### src/rtl/fft_pkg.sv
// Shared widths and the range-limit helper for the FFT complex multiplier.
// Saturating versus wrapping output is chosen with the CMUL_SAT_EN macro (see cmul_round_sat).
package fft_pkg;

    localparam int CMUL_DATA_W = 16;
    localparam int CMUL_TW_W   = 16;
    localparam int CMUL_OUT_W  = 16;
    localparam int CMUL_FRAC_W = 15;

    // Wide enough for any rounded sum this multiplier can produce.
    localparam int LIM_W = 64;

    typedef struct packed {
        logic [LIM_W-1:0] val;
        logic             ovf;
    } sat_res_t;

    function automatic int cmul_prod_w(input int data_w, input int tw_w);
        return data_w + tw_w;
    endfunction

    function automatic int cmul_sum_w(input int data_w, input int tw_w);
        return data_w + tw_w + 2;
    endfunction

    // Clamp a signed value into out_w bits and report whether it was out of range.
    function automatic sat_res_t sat_limit(input logic signed [LIM_W-1:0] value, input int out_w);
        sat_res_t                res;
        logic signed [LIM_W-1:0] hi;
        logic signed [LIM_W-1:0] lo;
        hi      = (LIM_W'(1) <<< (out_w - 1)) - LIM_W'(1);
        lo      = -(LIM_W'(1) <<< (out_w - 1));
        res.val = value;
        res.ovf = 1'b0;
        if (value > hi) begin
            res.val = hi;
            res.ovf = 1'b1;
        end else if (value < lo) begin
            res.val = lo;
            res.ovf = 1'b1;
        end
        return res;
    endfunction

endpackage

### src/rtl/cmul_round_sat.sv
// Round-half-up then range-limit one component of the complex product.
// CMUL_SAT_EN defined: clamp out-of-range results; undefined: keep the low OUT_W bits.
module cmul_round_sat
    import fft_pkg::*;
#(
    parameter int IN_W   = 34,
    parameter int OUT_W  = 16,
    parameter int FRAC_W = 15
) (
    input  logic signed [IN_W-1:0]  din,
    output logic signed [OUT_W-1:0] dout,
    output logic                    ovf
);

    logic signed [LIM_W-1:0] din_ext;
    logic signed [LIM_W-1:0] rnd;
    sat_res_t                lim;

    assign din_ext = LIM_W'(din);
    assign rnd     = (din_ext + (LIM_W'(1) <<< (FRAC_W - 1))) >>> FRAC_W;
    assign lim     = sat_limit(rnd, OUT_W);
    assign ovf     = lim.ovf;

`ifdef CMUL_SAT_EN
    assign dout = lim.val[OUT_W-1:0];
`else
    assign dout = rnd[OUT_W-1:0];
`endif

endmodule

### src/rtl/cmplx_mul_pipe.sv
// Three-stage signed complex multiplier P = A*B or A*conj(B) with valid/ready backpressure.
// Output limiting mode is selected by CMUL_SAT_EN inside cmul_round_sat.
module cmplx_mul_pipe
    import fft_pkg::*;
#(
    parameter int DATA_W = CMUL_DATA_W,
    parameter int TW_W   = CMUL_TW_W,
    parameter int OUT_W  = CMUL_OUT_W,
    parameter int FRAC_W = CMUL_FRAC_W
) (
    input  logic                     clk,
    input  logic                     rst_n,
    input  logic                     in_valid,
    output logic                     in_ready,
    input  logic signed [DATA_W-1:0] a_re,
    input  logic signed [DATA_W-1:0] a_im,
    input  logic signed [TW_W-1:0]   b_re,
    input  logic signed [TW_W-1:0]   b_im,
    input  logic                     conj,
    output logic                     out_valid,
    input  logic                     out_ready,
    output logic signed [OUT_W-1:0]  p_re,
    output logic signed [OUT_W-1:0]  p_im,
    output logic                     p_ovf
);

    localparam int PROD_W = cmul_prod_w(DATA_W, TW_W);
    localparam int SUM_W  = cmul_sum_w(DATA_W, TW_W);
    localparam int BIM_W  = TW_W + 1;

    logic advance;

    logic                     s1_valid_q, s1_valid_d;
    logic signed [DATA_W-1:0] s1_ar_q, s1_ar_d, s1_ai_q, s1_ai_d;
    logic signed [TW_W-1:0]   s1_br_q, s1_br_d;
    logic signed [BIM_W-1:0]  s1_bi_q, s1_bi_d;

    logic                     s2_valid_q, s2_valid_d;
    logic signed [PROD_W-1:0] s2_rr_q, s2_rr_d, s2_ii_q, s2_ii_d;
    logic signed [PROD_W-1:0] s2_ri_q, s2_ri_d, s2_ir_q, s2_ir_d;

    logic                     out_valid_q, out_valid_d;
    logic signed [OUT_W-1:0]  p_re_q, p_re_d, p_im_q, p_im_d;
    logic                     p_ovf_q, p_ovf_d;

    logic signed [SUM_W-1:0]  sum   [2];
    logic signed [OUT_W-1:0]  lim   [2];
    logic                     ovf   [2];

    assign advance  = !out_valid_q || out_ready;
    assign in_ready = advance;

    assign sum[0] = SUM_W'(s2_rr_q) - SUM_W'(s2_ii_q);
    assign sum[1] = SUM_W'(s2_ri_q) + SUM_W'(s2_ir_q);

    generate
        for (genvar gi = 0; gi < 2; gi++) begin : g_round
            cmul_round_sat #(
                .IN_W   (SUM_W),
                .OUT_W  (OUT_W),
                .FRAC_W (FRAC_W)
            ) u_round_sat (
                .din  (sum[gi]),
                .dout (lim[gi]),
                .ovf  (ovf[gi])
            );
        end
    endgenerate

    always_comb begin
        s1_valid_d  = s1_valid_q;
        s1_ar_d     = s1_ar_q;
        s1_ai_d     = s1_ai_q;
        s1_br_d     = s1_br_q;
        s1_bi_d     = s1_bi_q;
        s2_valid_d  = s2_valid_q;
        s2_rr_d     = s2_rr_q;
        s2_ii_d     = s2_ii_q;
        s2_ri_d     = s2_ri_q;
        s2_ir_d     = s2_ir_q;
        out_valid_d = out_valid_q;
        p_re_d      = p_re_q;
        p_im_d      = p_im_q;
        p_ovf_d     = p_ovf_q;
        if (advance) begin
            s1_valid_d  = in_valid;
            s1_ar_d     = a_re;
            s1_ai_d     = a_im;
            s1_br_d     = b_re;
            // conj is folded in here; one extra bit keeps -(-2^(TW_W-1)) from wrapping.
            s1_bi_d     = conj ? -BIM_W'(b_im) : BIM_W'(b_im);
            s2_valid_d  = s1_valid_q;
            s2_rr_d     = PROD_W'(s1_ar_q) * PROD_W'(s1_br_q);
            s2_ii_d     = PROD_W'(s1_ai_q) * PROD_W'(s1_bi_q);
            s2_ri_d     = PROD_W'(s1_ar_q) * PROD_W'(s1_bi_q);
            s2_ir_d     = PROD_W'(s1_ai_q) * PROD_W'(s1_br_q);
            out_valid_d = s2_valid_q;
            p_re_d      = lim[0];
            p_im_d      = lim[1];
            p_ovf_d     = ovf[0] | ovf[1];
        end
    end

    always_ff @(posedge clk or negedge rst_n) begin
        if (!rst_n) begin
            s1_valid_q  <= 1'b0;
            s1_ar_q     <= '0;
            s1_ai_q     <= '0;
            s1_br_q     <= '0;
            s1_bi_q     <= '0;
            s2_valid_q  <= 1'b0;
            s2_rr_q     <= '0;
            s2_ii_q     <= '0;
            s2_ri_q     <= '0;
            s2_ir_q     <= '0;
            out_valid_q <= 1'b0;
            p_re_q      <= '0;
            p_im_q      <= '0;
            p_ovf_q     <= 1'b0;
        end else begin
            s1_valid_q  <= s1_valid_d;
            s1_ar_q     <= s1_ar_d;
            s1_ai_q     <= s1_ai_d;
            s1_br_q     <= s1_br_d;
            s1_bi_q     <= s1_bi_d;
            s2_valid_q  <= s2_valid_d;
            s2_rr_q     <= s2_rr_d;
            s2_ii_q     <= s2_ii_d;
            s2_ri_q     <= s2_ri_d;
            s2_ir_q     <= s2_ir_d;
            out_valid_q <= out_valid_d;
            p_re_q      <= p_re_d;
            p_im_q      <= p_im_d;
            p_ovf_q     <= p_ovf_d;
        end
    end

    assign out_valid = out_valid_q;
    assign p_re      = p_re_q;
    assign p_im      = p_im_q;
    assign p_ovf     = p_ovf_q;

endmodule
### config.mk
export PLATFORM = ihp-sg13g2
export DESIGN_NAME = cmplx_mul_pipe
export DESIGN_NICKNAME = d
export VERILOG_FILES = /design/src/rtl/fft_pkg.sv /design/src/rtl/cmul_round_sat.sv /design/src/rtl/cmplx_mul_pipe.sv
export SDC_FILE = /design/constraint.sdc
export NUM_CORES = 2
export LEC_CHECK = 0
export BUFFER_PORTS_ARGS = -buffer_cell sg13g2_buf_2
export CAP_MARGIN = 20
export CORE_MARGIN = 20
export CORE_UTILIZATION = 40
export DETAILED_ROUTE_END_ITERATION = 12
export RECOVER_POWER = 50
export SLEW_MARGIN = 20
export SYNTH_ARGS = -nofsm -noshare
export SYNTH_HDL_FRONTEND = slang
export SYNTH_HIERARCHICAL = 1
export SYNTH_SLANG_ARGS = --single-unit
### constraint.sdc
create_clock -name clk -period 7.4 [get_ports clk]
set_input_delay 1.48 -clock clk [delete_from_list [all_inputs] [get_ports clk]]
set_output_delay 1.48 -clock clk [all_outputs]
set_load 0.02 [all_outputs]
==> results.yml <==
cts:
  cts_root_buf: "buf_16"
  cts-buffers-inserted: 39
  clkSinkCount: 229
  cts_tree: "done"
  clockBufferDepth: 3
  postCtsHoldBufs: 0
  cts-resized-gates: 0
  htree_levels: 3
  clock_latency_ns: 0.32
  clkTransAtPathRegs_ns: 0.03
  postCtsSetupBuffers: 0
hold_path:
  hp-class: "flop to flop"
  hold_depth: 1
placement:
  place_hpwl_um: 236000
  routabilityCongestion: 0.486
  io_buffer_count: 103
worst_setup_path:
  critPathArrivalTime_ns: 6.13
  start_kind: "flop"
  critical_path_required_ns: 7.57
  critPathTopFamily: "compound AO/OA/AOI/OAI gates"
  reg2reg_depth: 33
  crit_cells: 33
  cpMaxStageDelayCell: "xnor2_1"
  critPathBufInv: 4
  path_class: "flop to flop"
  cp_max_fo: 8
  crit_path_max_incr_delay_ns: 0.34
  setup.worst_path.end_class: "flop"
global_route:
  antenna_found_initial: 2
  grt_pass1_vias: 61300
  grt_overflow: 0
  track_usage_pct: 10.2
  grt_max_degree: 9
  grt_pass1_wl_um: 419000
routing:
  drc: 0
  dr.first_iter.drc_count: 4266
  avgViaCountPerCell: 6.41
  vias: 66600
  wl_per_cell_um: 26.6
  drt-pass1-iter-count: 5
  routed_wl_um: 277000
  drtAntennaViolNets: 0
synthesis:
  syn_avg_cell_area_um2: 10.8
  synthCells: 10900
  yosysWarnings: 5
  syn-cell-area_um2: 117000
  synth_nets: 10900
finish:
  drive_gt1_share_pct: 1.18
  final_nets: 10500
  syn_to_final_growth_pct: -2.67
  fillers: 19100
floorplan:
  die-height_um: 581
  rows: 142
  taps: 0
  die_w_um: 581
  dieArea_um2: 338000
  start_util_pct: 40.4
  io_pins: 104
  coreArea_um2: 290000
job:
  maxCapViolations: 0
sta:
  setup_viol: 0
  final.setup_skew_ns: 0.0376
  hold_ws_ns: 0.281
  tns_ns: 0
  slew_headroom_pct: 74.8
  final_hold_viol_count: 0
  fmax_ghz: 0.168
  drv_fanout: 0
  drv_slew: 0
  period_needed_ns: 5.96
  rsz0062_at_grt: "no"
  period_share_pct: 80.6
  worst_slew_pin_slew_ns: 0.633
status:
  outcome: "complete, no violations"
## path summary, 6_finish.rpt
path	startpoint	to	slack (ns)
max in group asynchronous	rst_n	s1_ar_q[15]	4.33
hold / removal	s2_valid_q	out_valid	0.28
setup reg to reg	s1_ai_q[2]	s2_ii_q[31]	1.44
min in group asynchronous	rst_n	s1_bi_q[1]	1.65
setup / recovery	s1_ai_q[2]	s2_ii_q[31]	1.44
hold reg to reg	s2_valid_q	out_valid	0.28
## cell usage in the layout (no fill, tap or decap), types with 278 or more instances in the layout
cell / count
buf_1: 700
a21oi_1: 679
o21ai_1: 1124
inv_1: 290
xor2_1: 570
nor2_1: 864
and2_1: 305
nand2b_1: 278
nand2_1: 1847
xnor2_1: 1778
## flip-flops by register name (all words and copies together), names as in the netlist
name and count:
s1_ar_q 16, p_re 16, s2_ri_q 32, s2_ir_q 32
p_im 16, s1_bi_q 17, s1_ai_q 16, s2_ii_q 32
s2_valid_q 1, p_ovf 1, s2_rr_q 32, out_valid 1
s1_br_q 16, s1_valid_q 1
## layer usage
| metal | GRT usage [%] | wire length, um | part of all wire, % |
|---|---|---|---|
| Metal2 | 25.0 | 138000 | 50 |
| Metal5 | 0 | 135 | 0.049 |
| Metal4 | 0.568 | 19000 | 6.9 |
| Metal3 | 16.1 | 119000 | 43 |
## metrics by stage
stage / util [%] / setup slack [ns] / instances / area, um2
5_1_grt: 39.3 / 0.885 / 10400 / 114000
2_1_floorplan: - / 3.03 / 10900 / 117000
6_report: 39.3 / 1.44 / 10400 / 114000
3_5_place_dp: 38.6 / 1.50 / 10300 / 112000
4_1_cts: 39.3 / 1.50 / 10400 / 114000
3_3_place_gp: 38.6 / 1.69 / 10300 / 112000
## cell type report
class | instances | area [um2] | share of cell area [%]
Clock inverter | 4 | 23.6 | 0.0207
Sequential cell | 229 | 11200 | 9.84
Multi-Input combinational cell | 9064 | 93500 | 82.1
Clock buffer | 42 | 1910 | 1.67
Timing Repair Buffer | 768 | 5700 | 5.00
Inverter | 287 | 1560 | 1.37
Antenna cell | 2 | 10.9 | 0.00955
Power is not shown: default switching activity piles up to over one toggle a cycle in this logic, so the estimate is an artifact.
